`config.mk`:
```
export PLATFORM = asap7
export DESIGN_NAME = cla_multiword_adder
export DESIGN_NICKNAME = d
export VERILOG_FILES = /design/src/rtl/cla_pkg.sv /design/src/rtl/CarryLookAheadAdder_v20.sv /design/src/rtl/cla_multiword_adder.sv
export SDC_FILE = /design/constraint.sdc
export NUM_CORES = 1
export LEC_CHECK = 0
export BUFFER_PORTS_ARGS = -buffer_cell BUFx4_ASAP7_75t_R
export CORE_AREA = 1 1 9.5 9.7
export CORNER = TC
export CTS_BUF_LIST = BUFx16f_ASAP7_75t_R
export CTS_CLUSTER_DIAMETER = 30
export DETAILED_ROUTE_END_ITERATION = 12
export DIE_AREA = 0 0 10.5 10.7
export GPL_ROUTABILITY_DRIVEN = 1
export PLACE_DENSITY = 0.93
export SLEW_MARGIN = 5
export SYNTH_ARGS = -nofsm -noshare
export SYNTH_HDL_FRONTEND = slang
export SYNTH_SLANG_ARGS = --single-unit
```
`constraint.sdc`:
```
# times in ps, capacitances in fF
create_clock -name i_clk -period 781 [get_ports i_clk]
set_clock_uncertainty 15 [all_clocks]
set_input_delay 156.2 -clock i_clk [delete_from_list [all_inputs] [get_ports i_clk]]
set_output_delay 156.2 -clock i_clk [all_outputs]
set_load 1 [all_outputs]
```
`src/rtl/cla_pkg.sv`:
```
// Shared definitions for the chunked carry-lookahead adder: FSM encoding and
// index-counter sizing.
package cla_pkg;

  typedef enum logic [1:0] {
    StIdle = 2'd0,
    StRun  = 2'd1,
    StDone = 2'd2
  } state_e;

  // A counter for a single chunk still needs one bit.
  function automatic int unsigned idx_width(input int unsigned chunks);
    if (chunks > 1) begin
      return $clog2(chunks);
    end
    return 1;
  endfunction

endpackage

```
`src/rtl/CarryLookAheadAdder_v20.sv`:
```
// Combinational WIDTH-bit carry-lookahead adder; every carry is expanded
// directly from generate/propagate terms rather than rippled.
module CarryLookAheadAdder_v20 #(
  parameter int unsigned WIDTH = 4
) (
  input  logic [WIDTH-1:0] i_A,
  input  logic [WIDTH-1:0] i_B,
  input  logic             i_Cin,
  output logic [WIDTH-1:0] o_Sum,
  output logic             o_Cout
);

  logic [WIDTH-1:0] gen;
  logic [WIDTH-1:0] prop;
  logic [WIDTH:0]   carry;

  assign gen  = i_A & i_B;
  assign prop = i_A ^ i_B;

  // c[i+1] = g[i] | p[i]g[i-1] | ... | p[i]..p[0]cin
  always_comb begin
    logic pp;
    logic cn;
    pp       = 1'b0;
    cn       = 1'b0;
    carry    = '0;
    carry[0] = i_Cin;
    for (int i = 0; i < int'(WIDTH); i++) begin
      cn = gen[i];
      pp = prop[i];
      for (int j = i - 1; j >= 0; j--) begin
        cn = cn | (pp & gen[j]);
        pp = pp & prop[j];
      end
      cn = cn | (pp & i_Cin);
      carry[i+1] = cn;
    end
  end

  assign o_Sum  = prop ^ carry[WIDTH-1:0];
  assign o_Cout = carry[WIDTH];

endmodule

```
`src/rtl/cla_multiword_adder.sv`:
```
// Multi-cycle wide adder: one WIDTH-bit chunk per clock through a single CLA,
// LSB chunk first, with the inter-chunk carry held in a register.
module cla_multiword_adder
  import cla_pkg::*;
#(
  parameter int unsigned WIDTH  = 4,
  parameter int unsigned CHUNKS = 4
) (
  input  logic                      i_clk,
  input  logic                      i_rst_n,
  input  logic                      i_valid,
  output logic                      o_ready,
  input  logic [WIDTH*CHUNKS-1:0]   i_A,
  input  logic [WIDTH*CHUNKS-1:0]   i_B,
  input  logic                      i_Cin,
  output logic                      o_valid,
  input  logic                      i_ready,
  output logic [WIDTH*CHUNKS-1:0]   o_Sum,
  output logic                      o_Cout,
  output logic                      o_busy
);

  localparam int unsigned TW   = WIDTH * CHUNKS;
  localparam int unsigned IdxW = idx_width(CHUNKS);
  localparam logic [IdxW-1:0] LastIdx = IdxW'(CHUNKS - 1);

  state_e          state_q;
  logic [IdxW-1:0] idx_q;
  logic            carry_q;
  logic [TW-1:0]   a_q;
  logic [TW-1:0]   b_q;
  logic [TW-1:0]   sum_q;
  logic            cout_q;

  logic [WIDTH-1:0] chunk_a;
  logic [WIDTH-1:0] chunk_b;
  logic [WIDTH-1:0] chunk_sum;
  logic             chunk_cout;

  assign chunk_a = a_q[idx_q*WIDTH +: WIDTH];
  assign chunk_b = b_q[idx_q*WIDTH +: WIDTH];

  CarryLookAheadAdder_v20 #(
    .WIDTH (WIDTH)
  ) u_cla (
    .i_A    (chunk_a),
    .i_B    (chunk_b),
    .i_Cin  (carry_q),
    .o_Sum  (chunk_sum),
    .o_Cout (chunk_cout)
  );

  always_ff @(posedge i_clk or negedge i_rst_n) begin
    if (!i_rst_n) begin
      state_q <= StIdle;
      idx_q   <= '0;
      carry_q <= 1'b0;
      a_q     <= '0;
      b_q     <= '0;
      sum_q   <= '0;
      cout_q  <= 1'b0;
    end else begin
      case (state_q)
        StIdle: begin
          if (i_valid) begin
            a_q     <= i_A;
            b_q     <= i_B;
            carry_q <= i_Cin;
            idx_q   <= '0;
            sum_q   <= '0;
            state_q <= StRun;
          end
        end
        StRun: begin
          sum_q[idx_q*WIDTH +: WIDTH] <= chunk_sum;
          carry_q                     <= chunk_cout;
          if (idx_q == LastIdx) begin
            cout_q  <= chunk_cout;
            state_q <= StDone;
          end else begin
            idx_q <= idx_q + 1'b1;
          end
        end
        StDone: begin
          if (i_ready) begin
            state_q <= StIdle;
          end
        end
        default: state_q <= StIdle;
      endcase
    end
  end

  assign o_ready = (state_q == StIdle);
  assign o_busy  = (state_q == StRun);
  assign o_valid = (state_q == StDone);
  assign o_Sum   = sum_q;
  assign o_Cout  = cout_q;

endmodule

```
==> results.py, run 1 <==
metrics = {
    "pwr": {
        "peakVddDrop_uv": 3350,
        "p_switching_mw": 0.215,
        "sw_frac_of_total_pct": 40.0,
        "pwr-share-seq_pct": 30.4,
        "p_per_area_mw_per_mm2": 10300,
        "power_leakage_nw": 35.1,
        "pwr-share-clk_pct": 13.8,
        "internal_power_mw": 0.323,
        "comb_power_share_pct": 55.8,
    },
    "yosys": {
        "synth_area_leaders": "DFFASRHQNx1 49%, AO21x1 11%, NOR2x1 6.4%, AND2x2 4.8%, AO211x2 4.4%",
        "yosys.area.top_type": "DFFASRHQNx1",
        "ys_seq_area_share_pct": 48.5,
        "yosysMostFrequentCell": "DFFASRHQNx1",
        "synthFlopType": "DFFASRHQNx1",
        "synth_warnings": 1,
        "yosys_register_bits": 54,
        "syn_area_um2": 42.2,
        "async_reset_ff_share_pct": 100,
        "synth_common_cells": "54 x DFFASRHQNx1, 51 x AO21x1, 35 x INVx1",
        "synth.avg_cell_area_um2": 0.149,
        "synth_cell_types": 30,
        "postSynthCellCount": 283,
        "yosys.area.top_type_share_pct": 48.5,
    },
    "setup_path": {
        "worstRegToRegCells": 10,
        "r2r_slack_ps": 315,
        "cp.required_ps": 788,
        "arrival_ps": 473,
        "crit_path_max_fanout": 28,
        "rr_endpoint": "o_Sum[3]$_DFFE_PN0P_",
        "endpoint_kind": "flip-flop",
        "regToRegStartpoint": "idx_q[0]$_DFFE_PN0P_",
        "worst-setup-path-type": "reg2reg",
        "cp-start-kind": "flip-flop",
    },
    "min_path": {
        "hp-start": "b_q[4]$_DFFE_PN0P_",
        "hold_path_class": "reg2reg",
        "min_to": "b_q[4]$_DFFE_PN0P_",
        "hold_path_depth": 2,
    },
    "floorplanning": {
        "row_count": 31,
        "core_um2": 70.5,
        "dieWidth_um": 10.5,
        "dieArea_um2": 112,
        "start_util_pct": 59.8,
        "die_y_um": 10.7,
        "io_pins": 57,
    },
    "timing": {
        "finalCritPeriodShare_pct": 59.6,
        "hold_viol": 0,
        "drv_slew": 0,
        "grt_setup_unrepaired": "false",
        "tightest_slew_ps": 242,
        "setup-tns-final_ps": 0,
        "fin_crit_ps": 466,
        "fmax_mhz": 2150,
        "setup_viol": 0,
        "max_slew_margin_pct": 24.2,
    },
    "cts": {
        "htreeDepth": 2,
        "clock_sinks": 54,
        "cts_tree": "done",
        "hold_buffers": 0,
        "cts_root_buf": "BUFx16f",
        "post-cts-setup-buffers": 0,
        "cts_buffer_depth": 2,
        "ctsResizeCount": 0,
        "insertion_delay_ps": 42,
        "path_clk_slew_ps": 12,
        "cts_buffers": 5,
    },
    "grt": {
        "grt.overflow.total": 0,
        "grt_usage_pct": 8.51,
        "grt_max_degree": 64,
        "grt_first_pass_wirelength_mm": 1.23,
        "grt_pass1_vias": 2678,
    },
    "detailed_routing": {
        "wl_m2_um": 251,
        "wl_m3_um": 375,
        "drt-total-wl_um": 742,
        "wl_m4_um": 86,
        "vias": 2823,
        "drt_iter0_drc": 96,
        "ant_nets": 0,
        "drc": 0,
        "routed_via_density": 6.30,
        "wire_per_inst_um": 1.66,
        "drt_first_pass_iters": 4,
    },
    "layout": {
        "drive_gt1_share_pct": 30.8,
        "final_cells": 448,
        "syn_to_final_growth_pct": 24.0,
        "nets": 424,
        "antenna_cells": 0,
    },
    "run_status": {
        "status": "finished clean",
    },
    "flow_run": {
        "maxCapViolCount": 0,
    },
    "place": {
        "gp_congestion": 0.535,
        "hpwlAfterDp_um": 566,
        "io_buffer_count": 56,
        "dp_cells": 440,
    },
}
## logic make-up after synthesis
logic type      after synthesis  share of synthesized area, %
other cells                   1                         0.104
buf+inv                      53                          7.99
simple gates                 88                          18.5
fa+ha+maj                     2                         0.968
xor+xnor                      3                          1.18
compound gates               82                          22.8
flops                        54                          48.5
## layout by cell type, fill, tap and decap left out, types with 4 or more instances in the layout
cell	count
OR3x1	7
DFFASRHQNx1	54
AND2x2	23
NAND2x1	10
AO31x2	5
AO211x2	8
BUFx16f	5
TIEHIx1	54
AO21x1	51
OA21x2	5
AND3x1	14
BUFx4	56
NOR2x1	31
OA211x2	7
INVx1	36
INVx2	4
## layout make-up
cell class | count | area, µm²
Tap cell | 62 | 1.81
Timing Repair Buffer | 57 | 5.80
Clock buffer | 5 | 1.60
Fill cell | 336 | 18.2
Sequential cell | 54 | 20.5
Multi-Input combinational cell | 175 | 18.3
Tie cell | 54 | 2.36
Inverter | 38 | 1.79
Clock inverter | 3 | 0.160
## power groups by stage
stage	clock network, mW	logic, mW	registers, mW
after floorplan	0	0.273	0.150
after global routing	0.0764	0.312	0.166
final	0.0742	0.300	0.164
after CTS	0.0744	0.300	0.164
after detailed placement	0	0.298	0.165
after global placement	0	0.291	0.164
## critical path, stage by stage, from the launching register on
cell and delay (ps):
DFFASRHQNx1 155, NAND2x1 18, OA211x2 44, INVx1 11, OA21x2 25, FAx1 23, INVx2 21, AOI21x1 12
OR4x1 50, NAND3x1 37, AO31x2 29
## sequential cells by signal, indices dropped and copies added, names as in the netlist
signal   cells
a_q         16
b_q         16
carry_q      1
idx_q        2
o_Cout       1
o_Sum       16
state_q      2
## worst max path at each step
stage	startpoint	to	slack (ps)	cells past startpoint
6_report	idx_q[0]$_DFFE_PN0P_	o_Sum[3]$_DFFE_PN0P_	315	10
3_5_place_dp	idx_q[0]$_DFFE_PN0P_	o_Sum[3]$_DFFE_PN0P_	322	9
2_1_floorplan	idx_q[0]$_DFFE_PN0P_	o_Sum[15]$_DFFE_PN0P_	368	13
3_3_place_gp	idx_q[0]$_DFFE_PN0P_	o_Sum[15]$_DFFE_PN0P_	332	9
4_1_cts	idx_q[0]$_DFFE_PN0P_	o_Sum[3]$_DFFE_PN0P_	318	9
5_1_grt	idx_q[0]$_DFFE_PN0P_	o_Sum[3]$_DFFE_PN0P_	303	10
## metrics by stage
| stage | hold WS [ps] | util, % | worst slack [ps] | area, µm² | power, mW |
|---|---|---|---|---|---|
| floorplan | 53.0 | - | 368 | 44.5 | 0.424 |
| global placement | 55.1 | 71.7 | 332 | 50.5 | 0.455 |
| detailed placement | 54.8 | 71.7 | 322 | 50.5 | 0.463 |
| CTS | 55.1 | 74.2 | 318 | 52.3 | 0.538 |
| global route | 58.0 | 74.2 | 303 | 52.3 | 0.555 |
| finish | 55.6 | 74.2 | 315 | 52.3 | 0.538 |
## layer usage
layer / GRT usage [%] / share of wire [%]
M3: 17.8 / 51
M6: 0 / 0
M5: 2.64 / 3.8
M2: 18.1 / 34
M4: 3.07 / 12
M7: 0 / 0
(Power assumes the default switching activity.)
==> run 2, diff against run 1 <==
--- a/config.mk
+++ b/config.mk
@@ -6,14 +6,14 @@
 export NUM_CORES = 1
 export LEC_CHECK = 0
 export BUFFER_PORTS_ARGS = -buffer_cell BUFx4_ASAP7_75t_R
-export CORE_AREA = 1 1 9.5 9.7
+export CORE_AREA = 1 1 10.2 10.4
 export CORNER = TC
 export CTS_BUF_LIST = BUFx16f_ASAP7_75t_R
 export CTS_CLUSTER_DIAMETER = 30
 export DETAILED_ROUTE_END_ITERATION = 12
-export DIE_AREA = 0 0 10.5 10.7
+export DIE_AREA = 0 0 11.2 11.4
 export GPL_ROUTABILITY_DRIVEN = 1
-export PLACE_DENSITY = 0.93
+export PLACE_DENSITY = 0.86
 export SLEW_MARGIN = 5
 export SYNTH_ARGS = -nofsm -noshare
 export SYNTH_HDL_FRONTEND = slang
==> constraint.sdc (replaced) <==
# times in ps, capacitances in fF
create_clock -name i_clk -period 380 [get_ports i_clk]
set_clock_uncertainty 15 [all_clocks]
set_input_delay 76 -clock i_clk [delete_from_list [all_inputs] [get_ports i_clk]]
set_output_delay 76 -clock i_clk [all_outputs]
set_load 1 [all_outputs]
==> run 2 against run 1 <==
Against the previous run: design area increased by 2.7%; count of clock-buffer cells in the layout unchanged; global-route usage fell by 0.89 points; largest power group unchanged; largest cell class unchanged; cell count increased by 4.0%; combinational power rose by 130%; highest routed layer unchanged.
==> results.py, run 2 (synthesized netlist as in run 1, its figures left out) <==
metrics = {
    "cts": {
        "ctsResizeCount": 0,
        "clock_sinks": 54,
        "hold_buffers": 0,
        "cts_buffers": 5,
        "cts_root_buf": "BUFx16f",
        "htreeDepth": 2,
        "cts_tree": "done",
        "cts_buffer_depth": 2,
        "path_clk_slew_ps": 13,
        "insertion_delay_ps": 42,
    },
    "grt": {
        "grt.overflow.total": 0,
        "grt_usage_pct": 7.61,
        "grt_pass1_vias": 2779,
        "grt_first_pass_wirelength_mm": 1.27,
        "grt_max_degree": 55,
    },
    "flow_run": {
        "maxCapViolCount": 0,
    },
    "detailed_routing": {
        "drt-total-wl_um": 780,
        "drt_first_pass_iters": 4,
        "drt_iter0_drc": 64,
        "drc": 0,
        "vias": 2877,
        "routed_via_density": 6.17,
        "wire_per_inst_um": 1.67,
        "ant_nets": 0,
    },
    "pwr": {
        "pwr-share-seq_pct": 27.4,
        "p_switching_mw": 0.461,
        "p_per_area_mw_per_mm2": 21500,
        "internal_power_mw": 0.697,
        "peakVddDrop_uv": 7020,
        "power_leakage_nw": 36.9,
        "sw_frac_of_total_pct": 39.8,
        "pwr-share-clk_pct": 13.5,
        "comb_power_share_pct": 59.0,
    },
    "layout": {
        "layout_common_cells": "56 x BUFx4, 54 x DFFASRHQNx1, 54 x TIEHIx1",
        "layout_commonest_cell": "BUFx4",
        "antenna_cells": 0,
        "syn_to_final_growth_pct": 27.4,
        "post-route-util_pct": 64.1,
        "multiInputGateArea_um2": 18.3,
        "nets": 436,
        "fillCellCount": 409,
        "drive_gt1_share_pct": 33.2,
        "seq_area_um2": 20.5,
    },
    "timing": {
        "hold_viol": 0,
        "fmax_mhz": 2640,
        "timing.hold.ws_ps": 39.4,
        "drv_slew": 0,
        "setup-tns-final_ps": 0,
        "setup_viol": 0,
        "tightest_slew_ps": 141,
        "finalCritPeriodShare_pct": 99.5,
        "max_slew_margin_pct": 55.8,
        "grt_setup_unrepaired": "true",
        "fin_crit_ps": 378,
    },
    "setup_path": {
        "worst-setup-path-type": "reg2reg",
        "cp.required_ps": 388,
        "arrival_ps": 386,
        "endpoint_kind": "flip-flop",
        "path_cells": "BUFx6f, NAND2x1, OA211x2, INVx1, OA21x2, FAx1, INVx2, AOI21x1, OR4x1, NAND3x1, AO31x2",
        "cp-start-kind": "flip-flop",
        "crit_path_max_fanout": 7,
        "cp_slowest_cell": "DFFASRHQNx1",
        "critical-path-max-stage-delay_ps": 67,
        "worstRegToRegCells": 11,
    },
    "place": {
        "gp_congestion": 0.534,
        "hpwlAfterDp_um": 597,
        "io_buffer_count": 56,
    },
    "floorplanning": {
        "dieWidth_um": 11.2,
        "dieArea_um2": 128,
        "io_pins": 57,
        "start_util_pct": 50.3,
        "die_y_um": 11.4,
        "core_um2": 83.8,
        "row_count": 34,
    },
    "min_path": {
        "hold_path_class": "in2async",
    },
    "run_status": {
        "status": "finished clean",
    },
}
run 2: cell count changes in the layout (fill, tap and decap cells not counted):
| cell | previous run | this run |
|---|---|---|
| BUFx6f | 0 | 3 |
| BUFx3 | 1 | 9 |
| INVx4 | 0 | 1 |
| BUFx2 | 0 | 1 |
| INVx1 | 36 | 35 |
run 2: what timing repair did:
action / in CTS / in global routing
setup endpoints to repair: 0 / 4
setup buffers: 0 / 1
endpoints found under the hold margin: 0 / 0
run 2: final cells by class:
| type | count | share of cell area [%] |
|---|---|---|
| Multi-Input combinational cell | 175 | 34.0 |
| Timing Repair Buffer | 69 | 13.1 |
| Sequential cell | 54 | 38.1 |
| Clock inverter | 3 | 0.380 |
| Clock buffer | 5 | 2.99 |
| Inverter | 38 | 3.34 |
| Tie cell | 54 | 4.40 |
| Tap cell | 68 | 3.69 |
run 2: per-layer routing:
layer	GRT usage, %	routed length, µm	share of wire [%]
M7	0	0	0
M6	0	0	0
M5	2.23	29	3.7
M4	2.54	91	12
M3	16.0	403	52
M2	16.4	257	33
run 2: worst max-delay path, delay by kind of cell, from the launching register on:
| family | cells | cell delay, ps |
|---|---|---|
| buffers and inverters | 3 | 60 |
| flip-flops | 1 | 67 |
| AO/OA/AOI/OAI | 4 | 100 |
| AND/OR/NAND/NOR | 3 | 94 |
| adder cells (fa/ha/maj) | 1 | 22 |
run 2: path summary, 6_finish.rpt:
path                                           start                     to  slack (ps)
worst max-delay path            idx_q[0]$_DFFE_PN0P_   o_Sum[3]$_DFFE_PN0P_           2
worst min-delay path                         i_rst_n  o_Sum[12]$_DFFE_PN0P_          39
worst max register to register  idx_q[0]$_DFFE_PN0P_   o_Sum[3]$_DFFE_PN0P_           2
worst min register to register    b_q[7]$_DFFE_PN0P_     b_q[7]$_DFFE_PN0P_          55
max in group asynchronous                    i_rst_n     a_q[5]$_DFFE_PN0P_         270
min in group i_clk                            i_B[1]     b_q[1]$_DFFE_PN0P_          47
run 2: power by group through the flow:
| stage | clock [mW] | combinational (mW) | sequential, mW |
|---|---|---|---|
| 6_report | 0.157 | 0.683 | 0.317 |
| 5_1_grt | 0.162 | 0.709 | 0.322 |
| 4_1_cts | 0.157 | 0.669 | 0.317 |
| 3_5_place_dp | 0 | 0.666 | 0.319 |
| 3_3_place_gp | 0 | 0.653 | 0.318 |
| 2_1_floorplan | 0 | 0.572 | 0.308 |
run 2: stage by stage:
stage,instances,area (µm²),setup WS (ps),power [mW]
global placement,456,51.7,13.5,0.971
finish,466,53.7,1.77,1.16
floorplan,336,44.8,-12.7,0.880
CTS,464,53.6,2.84,1.14
detailed placement,456,51.7,8.37,0.985
global route,466,53.7,-4.82,1.19
==> run 3, diff against run 2 <==
--- a/config.mk
+++ b/config.mk
@@ -5,16 +5,18 @@
 export SDC_FILE = /design/constraint.sdc
 export NUM_CORES = 1
 export LEC_CHECK = 0
-export BUFFER_PORTS_ARGS = -buffer_cell BUFx4_ASAP7_75t_R
-export CORE_AREA = 1 1 10.2 10.4
+export BUFFER_PORTS_ARGS = -buffer_cell BUFx2_ASAP7_75t_R
+export CORE_AREA = 1 1 12.1 12.3
 export CORNER = TC
 export CTS_BUF_LIST = BUFx16f_ASAP7_75t_R
 export CTS_CLUSTER_DIAMETER = 30
 export DETAILED_ROUTE_END_ITERATION = 12
-export DIE_AREA = 0 0 11.2 11.4
+export DIE_AREA = 0 0 13.1 13.3
 export GPL_ROUTABILITY_DRIVEN = 1
-export PLACE_DENSITY = 0.86
+export PLACE_DENSITY = 0.66
 export SLEW_MARGIN = 5
 export SYNTH_ARGS = -nofsm -noshare
 export SYNTH_HDL_FRONTEND = slang
+export SYNTH_HIERARCHICAL = 1
+export SYNTH_MINIMUM_KEEP_SIZE = 0
 export SYNTH_SLANG_ARGS = --single-unit
==> run 3 against run 2 <==
Against the previous run: critical path type unchanged; sequential share of layout area up 1.2 points; sequential power about the same; largest cell class unchanged; maximum frequency down 0.18%.
==> results.py, run 3 <==
metrics = {
    "run_status": {
        "status": "finished clean",
    },
    "grt": {
        "use_m2_pct": 14.3,
        "m3_usage_pct": 10.9,
        "grt_pass1_vias": 2686,
        "busiest_layer": "M2",
        "use_m4_pct": 2.31,
        "grt_first_pass_wirelength_mm": 1.32,
        "grt_max_degree": 55,
        "grt_usage_pct": 5.85,
        "grt.overflow.total": 0,
    },
    "cts": {
        "cts_buffers": 5,
        "insertion_delay_ps": 42,
        "cts_root_buf": "BUFx16f",
        "htreeDepth": 2,
        "path_clk_slew_ps": 14,
        "cts_buffer_depth": 2,
        "hold_buffers": 0,
        "clock_sinks": 54,
        "cts_tree": "done",
    },
    "floorplanning": {
        "row_count": 41,
        "die_y_um": 13.3,
        "core_um2": 123,
        "start_util_pct": 34.4,
        "dieArea_um2": 174,
        "io_pins": 57,
        "dieWidth_um": 13.1,
    },
    "yosys": {
        "synth.avg_cell_area_um2": 0.146,
        "yosys_register_bits": 54,
        "ys_seq_area_share_pct": 48.5,
        "yosysMostFrequentCell": "DFFASRHQNx1",
        "synthFlopType": "DFFASRHQNx1",
        "synth_area_leaders": "DFFASRHQNx1 49%, AO21x1 9.8%, AND2x2 5.6%, NOR2x1 5.2%, INVx1 4.0%",
        "async_reset_ff_share_pct": 100,
        "synth_warnings": 33,
        "yosys.area.top_type_share_pct": 48.5,
        "synth_cell_types": 32,
        "postSynthCellCount": 288,
        "syn_area_um2": 42.2,
        "synth_common_cells": "54 x DFFASRHQNx1, 47 x AO21x1, 39 x INVx1",
        "yosys.area.top_type": "DFFASRHQNx1",
    },
    "pwr": {
        "peakVddDrop_uv": 7180,
        "p_per_area_mw_per_mm2": 21300,
        "pwr-share-seq_pct": 28.4,
        "comb_power_share_pct": 57.8,
        "p_switching_mw": 0.416,
        "pwr-share-clk_pct": 13.8,
        "internal_power_mw": 0.694,
        "power_leakage_nw": 34.6,
        "sw_frac_of_total_pct": 37.5,
    },
    "setup_path": {
        "cp.required_ps": 388,
        "setup.worst_path.start": "idx_q[1]$_DFFE_PN0P_",
        "critical-path-max-stage-delay_ps": 68,
        "cp.depth": 10,
        "crit_top_cell": "MAJx2",
        "worst-setup-path-type": "reg2reg",
        "crit_path_end": "o_Sum[11]$_DFFE_PN0P_",
        "worst-path-buf-inv": 2,
        "worstRegToRegCells": 10,
        "rr_endpoint": "o_Sum[11]$_DFFE_PN0P_",
        "cp_slowest_cell": "DFFASRHQNx1",
        "cp-start-kind": "flip-flop",
        "endpoint_kind": "flip-flop",
        "critPathTopFamily": "adder cells",
        "crit_path_max_fanout": 6,
        "r2r_slack_ps": 1,
        "path_cells": "BUFx2, OA211x2, AO21x1, FAx1, INVx1, MAJx2, MAJx2, XNOR2x1, AND5x1, AO21x2",
        "arrival_ps": 387,
        "regToRegStartpoint": "idx_q[1]$_DFFE_PN0P_",
    },
    "place": {
        "dp_slack_ps": -5.90,
        "gp_congestion": 0.521,
        "io_buffer_count": 56,
        "dp_cells": 472,
        "hpwlAfterDp_um": 612,
    },
    "timing": {
        "fmax_mhz": 2640,
        "drv_slew": 0,
        "tightest_slew_ps": 245,
        "setup_ws_ps": 1.08,
        "grt_setup_unrepaired": "true",
        "finalCritPeriodShare_pct": 99.7,
        "hold_viol": 0,
        "max_slew_margin_pct": 23.5,
        "setup_viol": 0,
        "setup-tns-final_ps": 0,
        "timing.hold.ws_ps": 39.4,
        "fin_crit_ps": 379,
    },
    "detailed_routing": {
        "wire_per_inst_um": 1.67,
        "drt-total-wl_um": 810,
        "drt_first_pass_iters": 3,
        "vias": 2859,
        "ant_nets": 0,
        "drc": 0,
        "routed_via_density": 5.91,
        "drt_iter0_drc": 73,
    },
    "layout": {
        "final_cells": 484,
        "nets": 441,
        "layout_commonest_cell": "BUFx2",
        "drive_gt1_share_pct": 37.1,
        "fillCellCount": 623,
        "antenna_cells": 0,
        "syn_to_final_growth_pct": 23.6,
        "layout_common_cells": "57 x BUFx2, 54 x DFFASRHQNx1, 54 x TIEHIx1",
    },
    "min_path": {
        "hold_path_class": "in2reg",
        "hp-start": "i_A[5]",
        "hold_path_depth": 2,
    },
    "flow_run": {
        "maxCapViolCount": 0,
    },
}
==> run 3: worst min path at each step <==
| stage | endpoint | slack [ps] |
|---|---|---|
| floorplan | a_q[0]$_DFFE_PN0P_ | 40 |
| global placement | o_Sum[2]$_DFFE_PN0P_ | 53 |
| detailed placement | o_Sum[12]$_DFFE_PN0P_ | 53 |
| global route | b_q[6]$_DFFE_PN0P_ | 37 |
| finish | a_q[5]$_DFFE_PN0P_ | 39 |
| CTS | a_q[10]$_DFFE_PN0P_ | 40 |
==> run 3: power by group through the flow <==
stage | registers [mW] | logic (mW) | clock network (mW)
2_1_floorplan | 0.304 | 0.540 | 0
3_3_place_gp | 0.318 | 0.601 | 0
3_5_place_dp | 0.318 | 0.608 | 0
4_1_cts | 0.316 | 0.642 | 0.154
5_1_grt | 0.320 | 0.675 | 0.160
6_report | 0.315 | 0.642 | 0.153
==> run 3: repair_timing <==
action / in CTS / in global routing
hold endpoints to repair: 0 / 0
pin swaps: 0 / 1
resized for setup: 1 / 1
gates cloned: 0 / 1
setup buffers: 4 / 0
setup endpoints to repair: 7 / 7
==> run 3: kinds of logic after synthesis <==
family / Yosys count / share of synthesized area [%]
fa+ha+maj: 5 / 1.90
buf+inv: 62 / 9.79
simple gates: 79 / 17.8
other cells: 1 / 0.104
flops: 54 / 48.5
xor+xnor: 4 / 1.56
compound gates: 83 / 20.3
==> run 3: worst reg2reg max path, stage delays in order, from the launching register on <==
cell and delay (ps):
DFFASRHQNx1 68, BUFx2 35, OA211x2 34, AO21x1 28, FAx1 31, INVx1 14, MAJx2 27, MAJx2 30
XNOR2x1 20, AND5x1 42, AO21x2 18
==> run 3: cell type report <==
type / instances / area (µm²) / area share (%)
tie cells: 54 / 2.36 / 4.53
repair buffers: 73 / 5.67 / 10.9
clock buffers: 5 / 1.60 / 3.08
well taps: 82 / 2.39 / 4.59
flip-flops and latches: 54 / 20.5 / 39.3
clock inverters: 2 / 0.117 / 0.224
inverters: 43 / 1.98 / 3.80
multi-input cells: 171 / 17.5 / 33.6
==> run 3: stage by stage <==
step | power, mW | util, % | area [µm²]
4_1_cts | 1.11 | 42.5 | 52.0
5_1_grt | 1.16 | 42.5 | 52.1
3_3_place_gp | 0.919 | 40.7 | 49.9
3_5_place_dp | 0.926 | 40.7 | 49.9
2_1_floorplan | 0.844 | - | 44.7
6_report | 1.11 | 42.5 | 52.1
==> run 3: metal layers <==
metal	part of all wire, %	up-vias	wire length [µm]
M7	0	-	0
M6	0	0	0
M5	2.5	0	20
M4	9.0	25	73
M3	48	131	385
M2	41	1589	330
M1	-	1114	-
